## config.mk

```make
export PLATFORM = ihp-sg13g2
export DESIGN_NAME = keypad_time_encoder_flat
export DESIGN_NICKNAME = d
export VERILOG_FILES = /design/src/rtl/keypad_pkg.sv /design/src/rtl/keypad_time_encoder_if.sv /design/src/rtl/keypad_time_encoder_key_debouncer.sv /design/src/rtl/keypad_time_encoder.sv /design/src/flat_wrapper.sv
export SDC_FILE = /design/constraint.sdc
export NUM_CORES = 1
export LEC_CHECK = 0
export BUFFER_PORTS_ARGS = -buffer_cell sg13g2_buf_2
export CAP_MARGIN = 0
export CORE_MARGIN = 25
export CORE_UTILIZATION = 61
export CTS_BUF_LIST = sg13g2_buf_16
export DETAILED_ROUTE_END_ITERATION = 6
export GPL_TIMING_DRIVEN = 0
export PLACE_DENSITY = 0.95
export SKIP_CTS_REPAIR_TIMING = 1
export SLEW_MARGIN = 20
export SYNTH_ARGS = -nofsm -noshare
export SYNTH_HDL_FRONTEND = slang
export SYNTH_SLANG_ARGS = --single-unit
```

## constraint.sdc

```tcl
create_clock -name clk -period 2.7 [get_ports clk]
set_input_delay 0.675 -clock clk [delete_from_list [all_inputs] [get_ports clk]]
set_output_delay 0.675 -clock clk [all_outputs]
set_load 0.1 [all_outputs]
```

## src/rtl/keypad_pkg.sv

```systemverilog
// Shared types and constants for the microwave keypad time-entry block:
// FSM encoding, key-code layout and the one-hot / encode helpers.
package keypad_pkg;

  localparam int BCD_W      = 4;
  localparam int NUM_KEYS   = 11;
  localparam int CLR_IDX    = 10;
  localparam int SEC_T_MAX  = 5;
  localparam int MAX_DIGITS = 3;

  typedef logic [BCD_W-1:0] bcd_t;

  typedef enum logic [1:0] {
    IDLE     = 2'd0,
    DEBOUNCE = 2'd1,
    COMMIT   = 2'd2,
    WAIT_REL = 2'd3
  } kstate_e;

  typedef struct packed {
    logic is_clr;
    bcd_t digit;
  } key_code_t;

  // A code is only usable when exactly one of the digit/CLEAR lines is high.
  function automatic logic is_one_hot(input logic [NUM_KEYS-1:0] v);
    int n;
    n = 0;
    for (int i = 0; i < NUM_KEYS; i++) begin
      n += int'(v[i]);
    end
    return (n == 1);
  endfunction

  function automatic key_code_t encode_key(input logic [NUM_KEYS-1:0] v);
    key_code_t k;
    k = '0;
    for (int i = 0; i < CLR_IDX; i++) begin
      if (v[i]) begin
        k.digit = bcd_t'(i);
      end
    end
    k.is_clr = v[CLR_IDX];
    return k;
  endfunction

endpackage

```

## src/rtl/keypad_time_encoder_if.sv

```systemverilog
// Front-panel keypad bundle: raw keys and enable toward the encoder,
// BCD time digits and status pulses back out.
interface keypad_time_encoder_if;
  import keypad_pkg::*;

  logic                en;
  logic [CLR_IDX-1:0]  key;
  logic                key_clr;
  bcd_t                min;
  bcd_t                sec_t;
  bcd_t                sec_on;
  logic                digit_stb;
  logic                key_err;
  logic                time_zero;

  modport master (
    output en, key, key_clr,
    input  min, sec_t, sec_on, digit_stb, key_err, time_zero
  );

  modport slave (
    input  en, key, key_clr,
    output min, sec_t, sec_on, digit_stb, key_err, time_zero
  );

endinterface

```

## src/rtl/keypad_time_encoder_key_debouncer.sv

```systemverilog
// Synchronises the raw key lines, qualifies a single pressed key, debounces
// it and emits a one-clock accept pulse with the encoded key code.
module key_debouncer
  import keypad_pkg::*;
#(
  parameter int DEBOUNCE_CYCLES = 4,
  parameter int CNT_W           = 3
) (
  input  logic                clk,
  input  logic                rst_n,
  input  logic                en,
  input  logic [NUM_KEYS-1:0] raw_keys,
  output logic                accept,
  output key_code_t           code
);

  logic [NUM_KEYS-1:0] sync_q1;
  logic [NUM_KEYS-1:0] sync_q2;
  logic [NUM_KEYS-1:0] latched_q;
  logic [CNT_W-1:0]    cnt_q;
  kstate_e             state_q;
  kstate_e             state_d;
  logic                code_valid;
  logic                code_same;
  logic                any_key;
  logic                cnt_done;

  assign code_valid = is_one_hot(sync_q2);
  assign code_same  = (sync_q2 == latched_q);
  assign any_key    = |sync_q2;
  assign cnt_done   = (cnt_q == CNT_W'(DEBOUNCE_CYCLES - 1));

  // NOTE: non-blocking assignments keep sync_q2 one clock behind sync_q1;
  // blocking ones would collapse the two stages into a single flop.
  always_ff @(posedge clk or negedge rst_n) begin
    if (!rst_n) begin
      sync_q1 <= '0;
      sync_q2 <= '0;
    end else begin
      sync_q1 <= raw_keys;
      sync_q2 <= sync_q1;
    end
  end

  always_ff @(posedge clk or negedge rst_n) begin
    if (!rst_n) begin
      state_q <= IDLE;
    end else begin
      state_q <= state_d;
    end
  end

  // NOTE: state_d is defaulted before the case so no path leaves it
  // unassigned, which would otherwise infer a latch.
  always_comb begin
    state_d = state_q;
    unique case (state_q)
      IDLE: begin
        if (en && code_valid) begin
          state_d = DEBOUNCE;
        end
      end
      DEBOUNCE: begin
        if (!code_same || !en) begin
          state_d = IDLE;
        end else if (cnt_done) begin
          state_d = COMMIT;
        end
      end
      COMMIT: begin
        state_d = WAIT_REL;
      end
      WAIT_REL: begin
        if (!any_key) begin
          state_d = IDLE;
        end
      end
      default: state_d = IDLE;
    endcase
  end

  // Key code capture and stability counter.
  always_ff @(posedge clk or negedge rst_n) begin
    if (!rst_n) begin
      latched_q <= '0;
      cnt_q     <= '0;
    end else if (state_q == IDLE && en && code_valid) begin
      latched_q <= sync_q2;
      cnt_q     <= '0;
    end else if (state_q == DEBOUNCE && code_same && en && !cnt_done) begin
      cnt_q <= cnt_q + 1'b1;
    end
  end

  // en is deliberately not used here: a commit already reached completes.
  always_comb begin
    accept = (state_q == COMMIT);
    code   = encode_key(latched_q);
  end

endmodule

```

## src/rtl/keypad_time_encoder.sv

```systemverilog
// Microwave-style M:ST:SO time entry: accepted digits shift in from the
// units position, CLEAR zeroes the time, illegal entries raise key_err.
module keypad_time_encoder
  import keypad_pkg::*;
#(
  parameter int DEBOUNCE_CYCLES = 4,
  parameter int CNT_W           = 3
) (
  input logic                  clk,
  input logic                  rst_n,
  keypad_time_encoder_if.slave bus
);

  localparam int DCNT_W = $clog2(MAX_DIGITS + 1);

  logic              accept;
  key_code_t         code;
  bcd_t              min_q, min_d;
  bcd_t              sec_t_q, sec_t_d;
  bcd_t              sec_on_q, sec_on_d;
  logic [DCNT_W-1:0] dcnt_q, dcnt_d;
  logic              stb_q, stb_d;
  logic              err_q, err_d;
  logic              digit_ok;

  key_debouncer #(
    .DEBOUNCE_CYCLES (DEBOUNCE_CYCLES),
    .CNT_W           (CNT_W)
  ) u_debouncer (
    .clk      (clk),
    .rst_n    (rst_n),
    .en       (bus.en),
    .raw_keys ({bus.key_clr, bus.key}),
    .accept   (accept),
    .code     (code)
  );

  // Shifting a units digit above 5 into the tens place would give an
  // invalid seconds value, so such an entry is refused.
  assign digit_ok = (dcnt_q < DCNT_W'(MAX_DIGITS)) &&
                    (sec_on_q <= bcd_t'(SEC_T_MAX));

  always_comb begin
    min_d    = min_q;
    sec_t_d  = sec_t_q;
    sec_on_d = sec_on_q;
    dcnt_d   = dcnt_q;
    stb_d    = 1'b0;
    err_d    = 1'b0;
    if (accept) begin
      if (code.is_clr) begin
        min_d    = '0;
        sec_t_d  = '0;
        sec_on_d = '0;
        dcnt_d   = '0;
        stb_d    = 1'b1;
      end else if (digit_ok) begin
        min_d    = sec_t_q;
        sec_t_d  = sec_on_q;
        sec_on_d = code.digit;
        dcnt_d   = dcnt_q + 1'b1;
        stb_d    = 1'b1;
      end else begin
        err_d = 1'b1;
      end
    end
  end

  always_ff @(posedge clk or negedge rst_n) begin
    if (!rst_n) begin
      min_q    <= '0;
      sec_t_q  <= '0;
      sec_on_q <= '0;
      dcnt_q   <= '0;
      stb_q    <= 1'b0;
      err_q    <= 1'b0;
    end else begin
      min_q    <= min_d;
      sec_t_q  <= sec_t_d;
      sec_on_q <= sec_on_d;
      dcnt_q   <= dcnt_d;
      stb_q    <= stb_d;
      err_q    <= err_d;
    end
  end

  assign bus.min       = min_q;
  assign bus.sec_t     = sec_t_q;
  assign bus.sec_on    = sec_on_q;
  assign bus.digit_stb = stb_q;
  assign bus.key_err   = err_q;
  assign bus.time_zero = (min_q == '0) && (sec_t_q == '0) && (sec_on_q == '0);

endmodule
```

## src/flat_wrapper.sv

```systemverilog
// flat-port wrapper written by rule: the top's interface ports become plain ports
module keypad_time_encoder_flat import keypad_pkg::*;
#(
  parameter int DEBOUNCE_CYCLES = 4,
  parameter int CNT_W           = 3
)
  (clk, rst_n, bus_en, bus_key, bus_key_clr, bus_min, bus_sec_t, bus_sec_on, bus_digit_stb, bus_key_err, bus_time_zero);
  keypad_time_encoder_if bus_i ();
  input logic clk;
  input logic rst_n;
  input wire logic [$bits(bus_i.en)-1:0] bus_en;
  input wire logic [$bits(bus_i.key)-1:0] bus_key;
  input wire logic [$bits(bus_i.key_clr)-1:0] bus_key_clr;
  output wire logic [$bits(bus_i.min)-1:0] bus_min;
  output wire logic [$bits(bus_i.sec_t)-1:0] bus_sec_t;
  output wire logic [$bits(bus_i.sec_on)-1:0] bus_sec_on;
  output wire logic [$bits(bus_i.digit_stb)-1:0] bus_digit_stb;
  output wire logic [$bits(bus_i.key_err)-1:0] bus_key_err;
  output wire logic [$bits(bus_i.time_zero)-1:0] bus_time_zero;
  assign bus_i.en = bus_en;
  assign bus_i.key = bus_key;
  assign bus_i.key_clr = bus_key_clr;
  assign bus_min = bus_i.min;
  assign bus_sec_t = bus_i.sec_t;
  assign bus_sec_on = bus_i.sec_on;
  assign bus_digit_stb = bus_i.digit_stb;
  assign bus_key_err = bus_i.key_err;
  assign bus_time_zero = bus_i.time_zero;
  keypad_time_encoder #(.DEBOUNCE_CYCLES(DEBOUNCE_CYCLES), .CNT_W(CNT_W)) u_core (.clk(clk), .rst_n(rst_n), .bus(bus_i));
endmodule
```

# Word-level counts from Yosys, hierarchy flattened
# Cells that the tools add are included.
# Widths: inputs -> output; s select.
classes:
  order_cmp: 2
  reduce_logical: 22
  mux: 30
  add_sub_neg: 12
  n_eq_ne: 9
op_table:
  columns: ["operator", "n"]
  rows:
  - ["$mux 4", 14]
  - ["$logic_not 4->1", 3]
  - ["$mux 2", 6]
  - ["$add 10x1->11", 1]
  - ["$eq 11x1->1 const B", 1]
  - ["$eq 11x11->1", 1]
  - ["$reduce_or 11->1", 1]
  - ["$add 9x1->10", 1]
  - ["$add 8x1->9", 1]
  - ["$logic_and 1x1->1", 9]
  - ["$add 7x1->8", 1]
  - ["$pmux 2 s4", 1]
  - ["$add 6x1->7", 1]
  - ["$mux 1", 7]
  - ["$add 5x1->6", 1]
  - ["$mux 3", 2]
  - ["$add 4x1->5", 1]
  - ["$add 3x1->4", 1]
  - ["$eq 2x2->1 const B", 2]
  - ["$le 4x3->1 const B", 1]
  - ["$ne 2x2->1 const B", 2]
  - ["$reduce_bool 2->1", 2]
  - ["$add 2x1->3", 1]
  - ["$add 3x1->3 const B", 1]
  - ["11 further kinds", 13]
totals:
  word_cells: 86
  output_inout_bits: 15
  register_bits: 54

# Longest topological paths before layout
# Gate-level depths: netlist (run 1).
logic_depth:
  ltp_word: 14
  depth_mapped: 8

# Cells and area by module
# Synthesis (run 1) repeated with hierarchy kept, for this count alone.
hier_totals:
  hier_cells: 237
  hier_area_um2: 4546.8
by_module_without_submodules:
  columns: ["module", "cells_per_inst", "instances", "area_per_inst_um2"]
  rows:
  - ["key_debouncer", 144, 1, 3017.3]
  - ["keypad_time_encoder", 93, 1, 1529.5]

# Worst setup path before layout (run 1)
# No wires, ideal clock.
synth_path:
  path_kind: "register -> output"
  startpoint: "register u_core.sec_t_q[1], in the netlist u_core.bus.sec_t[1]"
  endpoint: "output bus_time_zero"
  slack_ps: 1001
  t_required_ps: 2025
  stages_incl_launch_ff: 3
  arrival_ps: 1024
  cell_sequence: "dfrbpq_1 -> nor4_1 -> and3_1"
synth_via:
  elab_chain_cells: 3
synth_rtl:
  columns: ["element", "line_no", "source"]
  rows:
  - ["start: declaration", "keypad_time_encoder.sv:19", "bcd_t sec_t_q, sec_t_d;"]
  - ["start signal: assignment", "keypad_time_encoder.sv:79", "sec_t_q <= sec_t_d;"]
  - ["$logic_not 4->1", "keypad_time_encoder.sv:92", "assign bus.time_zero = (min_q == '0) && (sec_t_q == '0) && (sec_on_q == '0);"]
  - ["$logic_and 1x1->1 (2 in series)", "keypad_time_encoder.sv:92", null]
  - ["end: declaration", "flat_wrapper.sv:19", "output wire logic [$bits(bus_i.time_zero)-1:0] bus_time_zero;"]
# No other way between the ends.

# Final worst setup path (run 1)
layout_path:
  startpoint: "register u_core.u_debouncer.sync_q2[5]"
  endpoint: "register u_core.u_debouncer.latched_q[10]"
layout_via:
  elab_chain_cells: 8
layout_rtl:
  columns: ["element", "line_no", "source"]
  rows:
  - ["start: declaration", "keypad_time_encoder_key_debouncer.sv:18", "logic [NUM_KEYS-1:0] sync_q2;"]
  - ["start signal: assignment", "keypad_time_encoder_key_debouncer.sv:41", "sync_q2 <= sync_q1;"]
  - ["$add 5x1->6", "keypad_pkg.sv:30", "n += int'(v[i]);"]
  - ["$add 6x1->7", "keypad_pkg.sv:30", null]
  - ["$add 7x1->8", "keypad_pkg.sv:30", null]
  - ["$add 8x1->9", "keypad_pkg.sv:30", null]
  - ["$add 9x1->10", "keypad_pkg.sv:30", null]
  - ["$add 10x1->11", "keypad_pkg.sv:30", null]
  - ["$eq 11x1->1", "keypad_pkg.sv:32", "return (n == 1);"]
  - ["$logic_and 1x1->1", "keypad_time_encoder_key_debouncer.sv:87", "end else if (state_q == IDLE && en && code_valid) begin"]
  - ["end signal: assignment", "keypad_time_encoder_key_debouncer.sv:88", "latched_q <= sync_q2;"]
  - ["end: declaration", "keypad_time_encoder_key_debouncer.sv:19", "logic [NUM_KEYS-1:0] latched_q;"]
# No other way between the ends.
# A chain may end at the register's enable or synchronous reset.

==> reports/results.txt, run 1 <==
The logs give 21 for the number of rows in the core area and 6550 sq um for the area of the core region. The run gives 1510 as the routed via count. Setup repair after global routing left no endpoint under its margin. For the total negative setup slack, the log shows 0 ps. Beginning of the worst register-to-register path: u_core.u_debouncer.sync_q2[5].

The tools report the effective utilization at floorplan as 64.4%. The portion of netlist area occupied by mux cells was 10.1%; the length of routed wiring on Metal2 was 3650 microns. The run gives 29 as the number of top-level pins. Walking the worst path, the cells encountered are xnor2_1, nand2b_1, a221oi_1, o21ai_1, nor4_2, buf_8, buf_1, mux2_1.

The tools report the synthesis warning total as 1. TritonCTS created 9 clock buffers. The die is 133 microns wide.

The tree is rooted in a sg13g2_buf_16. The number of setup violations in the final report was 0. After detailed routing, the Metal4 layer carries 230 microns of wire.

The tools report the synthesized area as 4220 sq um. In the post-synthesis netlist, the biggest area contributors are sg13g2_dfrbpq_1 (63%), sg13g2_mux2_1 (8.2%), sg13g2_xnor2_1 (6.2%). The area fraction in compound gates after synthesis is 4.86%. The logs give 17700 sq um for the die area and 2.17 mW for the total power consumption of the routed design. Arrival time of data at the critical path endpoint: 1960 ps. Dividing total power by cell area gives a power density of 436 nW/um^2. The tightest min-delay check is of the reg -> reg type. CTS built an H-tree with a depth of 3.

For the DRC marker count from the first detailed-route iteration, the log shows 115. Cells with a size suffix above 1 make up 19.1% of the layout. Input and output buffers added on the ports amount to 28.

The logs give 160 ps for the clock latency at the later pin of the worst-skew pair and 4 for the iteration count of the initial detailed-routing pass. The area growth from synthesis to final layout is 18.0%. TritonCTS built the clock tree. The tools report the static leakage power as 137 nW. The share of the clock period used by the worst path is 71.1%. Flip-flop cell with the highest count after synthesis: sg13g2_dfrbpq_1. Across the routed clock network, the largest skew measured is 2.36 ps. The largest total area in the synthesized netlist belongs to sg13g2_dfrbpq_1. The cell count after synthesis came out at 190.

The pin count of the biggest net entering global routing is 9, and the final max-slew violation count is 0. The synthesized design devotes to its leading area cell type 62.7% of total area. In the routed design, unresolved DRC markers number 0.

The smallest setup slack after layout is 781 ps, and the mean instance size in the synthesized netlist is 22.2 sq um. Highest-delay cell along the critical path: sg13g2_nor4_2. The number of antenna diodes in the final layout is 0.

Synthesized-area fraction occupied by and/or/nand/nor cells: 12.8%. In this run, distinct cell masters in the synthesized netlist total 27. The routed design has 6540 microns of wire. The first global-routing pass estimated 10500 microns of wire. In the routed layout, each cell is associated on average with a via count of 6.27. The clock slew seen by the registers of the worst setup and hold paths works out to 20 ps.

For the pre-CTS setup slack, the log shows 726 ps. The final weighted congestion of routability-driven global placement was 0.513. The kind of capture point of the worst setup path is a register. The hold violation count in the final report is 0, and the number of max-cap violations is 0.

Along the worst path, the maximum fanout reaches 8. Counting flops and latches in the post-synthesis netlist gives 54. For the pin with the worst max-slew slack, the measured transition is 428 ps. The run finished with clean final reports. The run gives 0 as the number of tap instances. Post-synthesis xor/xnor area fraction: 6.88%. The total routing resource utilization after global routing came out at 5.42%. The worst setup path is launched from a register. The routed length per instance was 27.1 microns.

The tools report the number of global-route vias before repair as 1520. The critical path is of the reg -> reg type. The worst path in the final design needs a cycle of 1920 ps, including I/O delays and setup.

The logs give 82.9% for the normalized max-slew margin and 0 for the number of antenna-violating nets in the routed design. By area, the combinational part of the netlist is dominated by simple AND/OR/NAND/NOR gates. The Metal3 routed wirelength came out at 2660 microns. Static timing analysis puts the maximum clock frequency at 521 MHz. The worst-case IR drop observed on VDD is 2140 uV.

The net count after synthesis was 204. In the layout the commonest cells are sg13g2_dfrbpq_1 (54), sg13g2_buf_2 (28), sg13g2_mux2_1 (19). Summing the sequential cell areas from Yosys gives 62.7% of the chip area. Summed over all layers, the global routing overflow is 0. The worst hold path begins at u_core.u_debouncer.sync_q1[0].

For the max-fanout violation count, the log shows 0. The most critical setup path has its startpoint at u_core.u_debouncer.sync_q2[5]. For the worst setup path, the data required time is 2740 ps.

The library cell used most frequently in the layout, excluding fill and tap cells, is sg13g2_dfrbpq_1. The tools report the number of nets in the layout as 255. In this run the vertical extent of the chip is 133 microns.

The delay of the slowest cell on the worst path works out to 330 ps. The number of antenna violations at the first check in global routing was 0; the total clock sinks was 54. The clock passes through at most 2 buffers. Detailed placement finished with a half-perimeter wire length of 5030 microns.
[critical path, delay by kind of cell (launching register included)]
kind                      cells  cell delay, ps
muxes                         1             210
DFF                           1             230
xor gates and xnor gates      1             210
and+or+nand+nor               2             430
buffers and inverters         2             370
AOI/OAI and AO/OA             2             350
[sequential cells by signal, indices dropped and copies added (netlist names)]
register                      count
u_core.bus.min                    4
u_core.u_debouncer.sync_q2       11
u_core.bus.sec_on                 4
u_core.bus.sec_t                  4
u_core.u_debouncer.sync_q1       11
u_core.u_debouncer.latched_q     11
u_core.bus.digit_stb              1
u_core.u_debouncer.cnt_q          3
u_core.u_debouncer.state_q        2
u_core.bus.key_err                1
u_core.dcnt_q                     2
[cells in the mapped netlist (2+ instances only)]
library cell / instances
sg13g2_and2_1: 2
sg13g2_and3_1: 2
sg13g2_a221oi_1: 3
sg13g2_xor2_1: 2
sg13g2_a21oi_1: 10
sg13g2_dfrbpq_1: 54
sg13g2_or2_1: 3
sg13g2_nand4_1: 4
sg13g2_nand2_1: 5
sg13g2_nor2b_1: 10
sg13g2_buf_1: 4
sg13g2_nor4_1: 7
sg13g2_xnor2_1: 18
sg13g2_nand2b_1: 2
sg13g2_mux2_1: 19
sg13g2_mux2_2: 4
sg13g2_nor3_1: 7
sg13g2_o21ai_1: 5
sg13g2_nor2_1: 13
sg13g2_inv_1: 9
[through the flow]
stage,hold slack (ps),cell area (sq um),instances,util [%]
6_report,190,4980,241,76.0
5_1_grt,193,4980,241,76.0
4_1_cts,191,4980,241,76.0
3_5_place_dp,184,4560,230,69.6
3_3_place_gp,184,4470,218,68.3
2_1_floorplan,184,4220,190,-
[cells by family (layout without fill, tap and decap cells)]
kind of cell              Yosys count  after routing
buffers and inverters              15             66
and+or+nand+nor                    58             58
DFF                                54             54
muxes                              23             23
AOI/OAI and AO/OA                  20             20
xor gates and xnor gates           20             20
[where the power goes]
part | switching (mW) | total (mW) | internal (mW)
Clock | 0.216 | 0.702 | 0.486
Combinational | 0.102 | 0.218 | 0.116
Sequential | 0.0624 | 1.25 | 1.19
[final cells by class]
cell class / count / area, sq um
flip-flops and latches: 54 / 2650
fillers: 256 / 1570
multi-input cells: 121 / 1460
clock buffers: 9 / 408
repair buffers: 40 / 341
plain buffers: 6 / 67.1
inverters: 9 / 49.0
clock inverters: 2 / 10.9
[metal layers]
layer / GRT usage, % / part of all wire (%)
Metal2: 15.3 / 56
Metal3: 7.37 / 41
Metal5: 0 / 0
Metal4: 0 / 3.5
[path summary, 6_finish.rpt]
check | depth (start not counted) | end | slack (ps)
max in group asynchronous | 4 | u_core.u_debouncer.sync_q2[2] | 1330
hold reg to reg | 0 | u_core.u_debouncer.sync_q2[0] | 190
setup reg to reg | 8 | u_core.u_debouncer.latched_q[10] | 780
setup / recovery | 8 | u_core.u_debouncer.latched_q[10] | 780
min in group asynchronous | 2 | u_core.bus.sec_t[3] | 830
hold / removal | 0 | u_core.u_debouncer.sync_q2[0] | 190
Note: power is estimated with default switching activity, not from simulation.
==> run 2, diff against run 1 <==
Settings changed: CORE_UTILIZATION 61 to 51, PLACE_DENSITY 0.95 to 0.89.
Clock period 2.7 ns to 1.6 ns, I/O delays scaled along.
==> run 2 against run 1 <==
  * Fmax rose by 23%
  * Power rose by 70%
  * Hold slack got worse by 0.82 ps
  * Sequential share of layout area fell by 1.1 points
  * Sequential power rose by 69%
  * Non-clock buffer count rose by 12
  * Critical path depth rose by 2
  * Die area rose by 12%
==> reports/results.txt, run 2 (synthesized netlist as in run 1, its figures left out) <==
The cell count of the worst hold path came out at 0 (unchanged). The routed length per instance works out to 25.9 microns (-4.5%). The logs give 34.6 ps (-746 ps) for the smallest setup slack after layout and 1610 ps (-350 ps) for the arrival time of data at the critical path endpoint. For the max-fanout violation count, the log shows 0 (unchanged). The run gives 23 (+9.5%) as the number of rows in the core area.

The y dimension of the die is 141 microns (+5.8%), and the sum of buffers and inverters on the critical path is 4 (+2). Walking the worst path, the cells encountered are xnor2_1, buf_1, nand2b_1, a221oi_1, o21ai_1, nor4_2, buf_2, buf_2, buf_2, mux2_2. The total stage count of the critical path is 10 (+2), and the effective utilization at floorplan is 53.8% (-11 points). The flow ran to the end, and the final reports show no timing, DRC or antenna violations. The tools report the area of the core region as 7850 sq um (+20%).

For the post-route worst hold slack, the log shows 190 ps (-0.817 ps). The critical path ends at u_core.u_debouncer.latched_q[0]. The routed via count is 1499 (-0.73%), and the final weighted congestion of routability-driven global placement is 0.514 (+0.29%). The iteration count of the initial detailed-routing pass is 4 (unchanged). The pre-CTS setup slack was -295 ps (-1020 ps). The hold violation count in the final report is 0 (unchanged), and the total clock sinks is 54 (unchanged). The DRC marker count from the first detailed-route iteration was 93 (-19%). The final max-slew violation count is 0 (unchanged).

The die area came out at 19900 sq um (+12%). For the number of max-cap violations, the log shows 0 (unchanged). The number of H-tree branching levels was 3 (unchanged). The number of cells after detailed placement was 229 (-0.43%); the number of global-route vias before repair was 1424 (-6.3%). The critical path in this run is classified as reg -> reg. The number of antenna-violating nets in the routed design came out at 0 (unchanged). Commonest non-fill, non-tap cell in the layout: sg13g2_dfrbpq_1. The logs give 9840 microns (-6.0%) for the global-route wire length before repair and 0 (unchanged) for the final global-route overflow total. The mean number of vias per cell is 5.92 (-5.4%). The largest clock skew in the final design was 2.14 ps (-0.220 ps); the number of tap instances was 0 (unchanged).

The clock slew seen by the registers of the worst setup and hold paths was 20 ps (about the same); the number of DRC violations after detailed routing was 0 (unchanged). The total power consumption of the routed design was 3.69 mW (+70%); the pin count of the biggest net entering global routing was 9 (unchanged). The chip width works out to 141 microns (+5.8%).

The kind of launch point of the worst setup path was a register. The count of input and output buffers is 28 (unchanged), and the required time at the endpoint of the critical path is 1640 ps (-1100 ps). The delay of the slowest cell on the worst path was 200 ps (-130 ps).

The run gives 210 nW (+53%) as the static leakage power. The tools report the final design utilization as 65.1% (-11 points). The run gives 639 MHz (+23%) as the maximum operating frequency.

The endpoint identified for the worst register-to-register timing path is u_core.u_debouncer.latched_q[0]. The antenna diode instance count is 0 (unchanged), and the area growth from synthesis to final layout is 21.1%. The power per cell area is 722 nW/um^2 (+65%). TritonCTS built the clock tree. The logs give 9 (unchanged) for the number of buffers created by CTS and 0 (unchanged) for the number of antenna violations at the first check in global routing. The cell family contributing the most delay on the critical path is buffers and inverters.

The run gives 8700 uV (+310%) as the maximum vdd ir drop. STA classifies the critical path endpoint as a register. The maximum net fanout on the critical path was 4 (-4); the HPWL reported at the end of detailed placement was 4790 microns (-4.8%). In this run the worst setup path begins at u_core.u_debouncer.sync_q2[9].

The share of the clock period used by the worst path was 97.8% (+27 points). The tools report the routed wire length as 6560 microns (+0.29%). The beginning of the worst register-to-register path is u_core.u_debouncer.sync_q2[9]. Share of cells above drive strength 1: 22.1% (+3.0 points). The worst hold-check path type is reg -> reg. The library cell appearing most often on the critical path is sg13g2_buf_2. The number of setup violations in the final report was 0 (unchanged). The final critical path time including I/O delays and setup was 1570 ps (-354 ps); the slack of the worst reg-to-reg path was 30 ps (-750 ps). In the final layout, the registers with the most flip-flops are u_core.u_debouncer.latched_q: 11 flops, u_core.u_debouncer.sync_q1: 11 flops, u_core.u_debouncer.sync_q2: 11 flops. The total routing resource utilization after global routing was 4.67% (-0.75 points). The count of cells along the worst register-to-register path was 10 (+2); the normalized max-slew margin was 82.2% (-0.70 points). In the layout the commonest cells are sg13g2_dfrbpq_1 (48), sg13g2_buf_2 (31), sg13g2_buf_1 (24).

The number of buffers between clock root and the deepest sink is 2 (unchanged), and the count of non-filler cells in the finished layout is 253 (+5.0%). Actual slew at the worst max-slew pin: 446 ps (+17.5 ps). The number of top-level pins is 29 (unchanged), and the clock latency at the later pin of the worst-skew pair is 160 ps (about the same).

The highest-delay cell along the critical path is sg13g2_dfrbpq_2. For the number of nets in the layout, the log shows 267 (+4.7%). The tree is rooted in a sg13g2_buf_16.
-- run 2: final cells by class --
| type | instances | area, sq um |
|---|---|---|
| fillers | 366 | 2740 |
| plain buffers | 6 | 76.2 |
| flip-flops and latches | 54 | 2660 |
| inverters | 9 | 49.0 |
| clock inverters | 2 | 10.9 |
| clock buffers | 9 | 408 |
| repair buffers | 52 | 450 |
| multi-input cells | 121 | 1460 |
-- run 2: report_power, final --
group	internal (mW)	switching, mW	total (mW)
Sequential	2.01	0.101	2.11
Combinational	0.203	0.179	0.382
Clock	0.821	0.371	1.19
-- run 2: how the worst min path moves through the flow --
stage,from,endpoint,slack (ps)
finish,u_core.u_debouncer.sync_q1[3],u_core.u_debouncer.sync_q2[3],190
global route,u_core.u_debouncer.sync_q1[3],u_core.u_debouncer.sync_q2[3],190
CTS,u_core.u_debouncer.sync_q1[3],u_core.u_debouncer.sync_q2[3],190
detailed placement,u_core.u_debouncer.sync_q1[3],u_core.u_debouncer.sync_q2[3],180
global placement,u_core.u_debouncer.sync_q1[2],u_core.u_debouncer.sync_q2[2],180
floorplan,u_core.u_debouncer.sync_q1[0],u_core.u_debouncer.sync_q2[0],180
-- run 2: stage by stage --
| stage | cell area [sq um] | setup TNS (ps) |
|---|---|---|
| after CTS | 4970 | -2820 |
| after floorplan | 4220 | 0 |
| after global placement | 4470 | -2.99 |
| after global routing | 5110 | -369 |
| after detailed placement | 4550 | -2090 |
| final | 5110 | 0 |
-- run 2: worst reg2reg max path, stage by stage (launching register included) --
cell,delay (ps)
sg13g2_dfrbpq_2,200
sg13g2_xnor2_1,180
sg13g2_buf_1,140
sg13g2_nand2b_1,70
sg13g2_a221oi_1,140
sg13g2_o21ai_1,120
sg13g2_nor4_2,130
sg13g2_buf_2,120
sg13g2_buf_2,90
sg13g2_buf_2,80
sg13g2_mux2_2,170
-- run 2: routing by layer --
| layer | wire length (microns) | share of wire [%] | global-route usage, % | up-vias |
|---|---|---|---|---|
| Metal1 | - | - | - | 824 |
| Metal2 | 3540 | 54 | 12.7 | 633 |
| Metal3 | 2770 | 42 | 6.75 | 40 |
| Metal4 | 218 | 3.3 | 0 | 2 |
| Metal5 | 30 | 0.46 | 0 | - |
==> run 3, diff against run 2 <==
Settings changed: RECOVER_POWER from default to 25.
==> run 3 against run 2 <==
  * First-iteration DRC count is the same
  * Power about the same
  * Register-to-register slack about the same
  * Routed wire length is essentially flat
  * Global-route usage is the same
  * Critical path depth did not move
  * Critical path type unchanged
  * Largest cell class unchanged
  * Highest routed layer is now Metal4
==> reports/results.txt, run 3 (synthesized netlist as in run 1, its figures left out) <==
The normalized max-slew margin is 82.2% (about the same). The mean number of vias per cell came out at 5.92 (-0.13%). TritonCTS built the clock tree. For the largest clock skew in the final design, the log shows 2.39 ps (+0.248 ps). The largest registers in the layout are u_core.u_debouncer.latched_q: 11 flops, u_core.u_debouncer.sync_q1: 11 flops, u_core.u_debouncer.sync_q2: 11 flops. The maximum net fanout on the critical path works out to 4 (unchanged).

Y dimension of the die: 141 microns (unchanged). The required time at the endpoint of the critical path was 1640 ps (about the same); the number of top-level pins was 29 (unchanged). The power per cell area is 722 nW/um^2 (about the same), and the number of buffers between clock root and the deepest sink is 2 (unchanged). The antenna diode instance count was 0 (unchanged); the clock latency at the later pin of the worst-skew pair was 160 ps (about the same). The DRC marker count from the first detailed-route iteration is 93 (unchanged), and the pin count of the biggest net entering global routing is 9 (unchanged).

The arrival time of data at the critical path endpoint is 1610 ps (about the same). The kind of launch point of the worst setup path is a register. The maximum operating frequency is 638 MHz (-0.11%). The top cell types in the final layout, fill and taps aside, are sg13g2_dfrbpq_1 (48), sg13g2_buf_2 (30), sg13g2_buf_1 (25).

The number of max-cap violations was 0 (unchanged). The delay of the slowest cell on the worst path is 200 ps (about the same), and the static leakage power is 210 nW (+0.16%). Highest-delay cell along the critical path: sg13g2_dfrbpq_2. For the pre-CTS setup slack, the log shows -295 ps (unchanged).

Share of cells above drive strength 1: 21.7% (-0.40 points). The final max-slew violation count came out at 0 (unchanged). The signal on the critical path passes through xnor2_1, buf_1, nand2b_1, a221oi_1, o21ai_1, nor4_2, buf_2, buf_2, buf_2, mux2_2.

The tools report the total negative setup slack as 0 ps (unchanged). The library cell used most frequently in the layout, excluding fill and tap cells, is sg13g2_dfrbpq_1. For the number of nets in the layout, the log shows 267 (unchanged).

The logs give 9 (unchanged) for the number of buffers created by CTS and 0 (unchanged) for the final global-route overflow total. The routed via count was 1497 (-0.13%); the routed length per instance was 25.9 microns (about the same). The clock slew seen by the registers of the worst setup and hold paths is 20 ps (about the same). The final critical path time including I/O delays and setup was 1570 ps (+1.75 ps).

The kind of capture point of the worst setup path is a register. The logs give 0 (unchanged) for the number of setup violations in the final report and 19900 sq um (unchanged) for the die area. The number of DRC violations after detailed routing was 0 (unchanged); the chip width was 141 microns (unchanged). Counting stages on the worst path, the most repeated cell is sg13g2_buf_2.

The tools report the number of H-tree branching levels as 3 (unchanged). The actual slew at the worst max-slew pin works out to 446 ps (+0.00811 ps). The critical path is of the reg -> reg type.

The logs give 23 (unchanged) for the number of rows in the core area and 8400 uV (-3.4%) for the maximum vdd ir drop. For the area of the core region, the log shows 7850 sq um (unchanged). The flow ran to the end, and the final reports show no timing, DRC or antenna violations.

The tools report the total clock sinks as 54 (unchanged). The run gives 0 (unchanged) as the number of antenna violations at the first check in global routing. Max-fanout violation count: 0 (unchanged). The HPWL reported at the end of detailed placement was 4790 microns (unchanged). The logs give 9840 microns (unchanged) for the global-route wire length before repair and 4.67% (unchanged) for the total routing resource utilization after global routing. The run gives 0 (unchanged) as the hold violation count in the final report. The share of the clock period used by the worst path is 97.9% (+0.11 points). The root buffer cell chosen for the clock tree is sg13g2_buf_16.

The smallest setup slack after layout is 32.8 ps (-1.75 ps). The routed wire length was 6560 microns (about the same). The count of input and output buffers works out to 28 (unchanged). The path class of the tightest hold or removal check is reg -> reg.

For the iteration count of the initial detailed-routing pass, the log shows 4 (unchanged). The number of antenna-violating nets in the routed design was 0 (unchanged). For the number of global-route vias before repair, the log shows 1424 (unchanged).

The effective utilization at floorplan was 53.8% (unchanged); the number of tap instances was 0 (unchanged). The final weighted congestion of routability-driven global placement was 0.514 (unchanged). The area growth from synthesis to final layout came out at 21.0% (about the same).
run 3: final timing paths:
path	cells after the start	slack [ps]	from	to
min in group asynchronous	2	600	rst_n	u_core.u_debouncer.state_q[1]
hold reg to reg	0	190	u_core.u_debouncer.sync_q1[3]	u_core.u_debouncer.sync_q2[3]
setup / recovery	10	30	u_core.u_debouncer.sync_q2[9]	u_core.u_debouncer.latched_q[0]
hold / removal	0	190	u_core.u_debouncer.sync_q1[3]	u_core.u_debouncer.sync_q2[3]
max in group asynchronous	4	410	rst_n	u_core.u_debouncer.latched_q[7]
setup reg to reg	10	30	u_core.u_debouncer.sync_q2[9]	u_core.u_debouncer.latched_q[0]
run 3: routing by layer:
layer | part of all wire, % | GRT usage [%] | wire length, microns | up-vias
Metal5 | 0 | 0 | 0 | -
Metal4 | 2.9 | 0 | 193 | 0
Metal3 | 42 | 6.75 | 2790 | 39
Metal2 | 55 | 12.7 | 3580 | 634
Metal1 | - | - | - | 824
run 3: final cells by class:
| cell class | count | area, sq um |
|---|---|---|
| Inverter | 9 | 49.0 |
| Fill cell | 365 | 2740 |
| Multi-Input combinational cell | 121 | 1460 |
| Clock inverter | 2 | 10.9 |
| Timing Repair Buffer | 52 | 448 |
| Clock buffer | 9 | 408 |
| Sequential cell | 54 | 2660 |
| Buffer | 6 | 76.2 |
run 3: power by group:
group / total [mW] / switching (mW) / internal [mW]
sequential: 2.11 / 0.101 / 2.01
clock: 1.19 / 0.372 / 0.821
combinational: 0.383 / 0.179 / 0.203
total: 3.69 / 0.652 / 3.04
run 3: per-stage QoR:
stage,hold WS (ps),power [mW],instances,utilization (%),area (sq um)
3_5_place_dp,184,2.49,229,58.0,4550
4_1_cts,191,3.69,240,63.4,4970
5_1_grt,192,3.81,253,65.1,5110
2_1_floorplan,184,2.38,190,-,4220
3_3_place_gp,184,2.46,218,57.0,4470
6_report,190,3.69,253,65.1,5110
run 3: critical path: cells and delay by family (launching register included):
family / cells / cell delay (ps)
simple gates: 2 / 200
mux: 1 / 170
xor+xnor: 1 / 180
compound gates: 2 / 260
flops: 1 / 200
buf+inv: 4 / 430
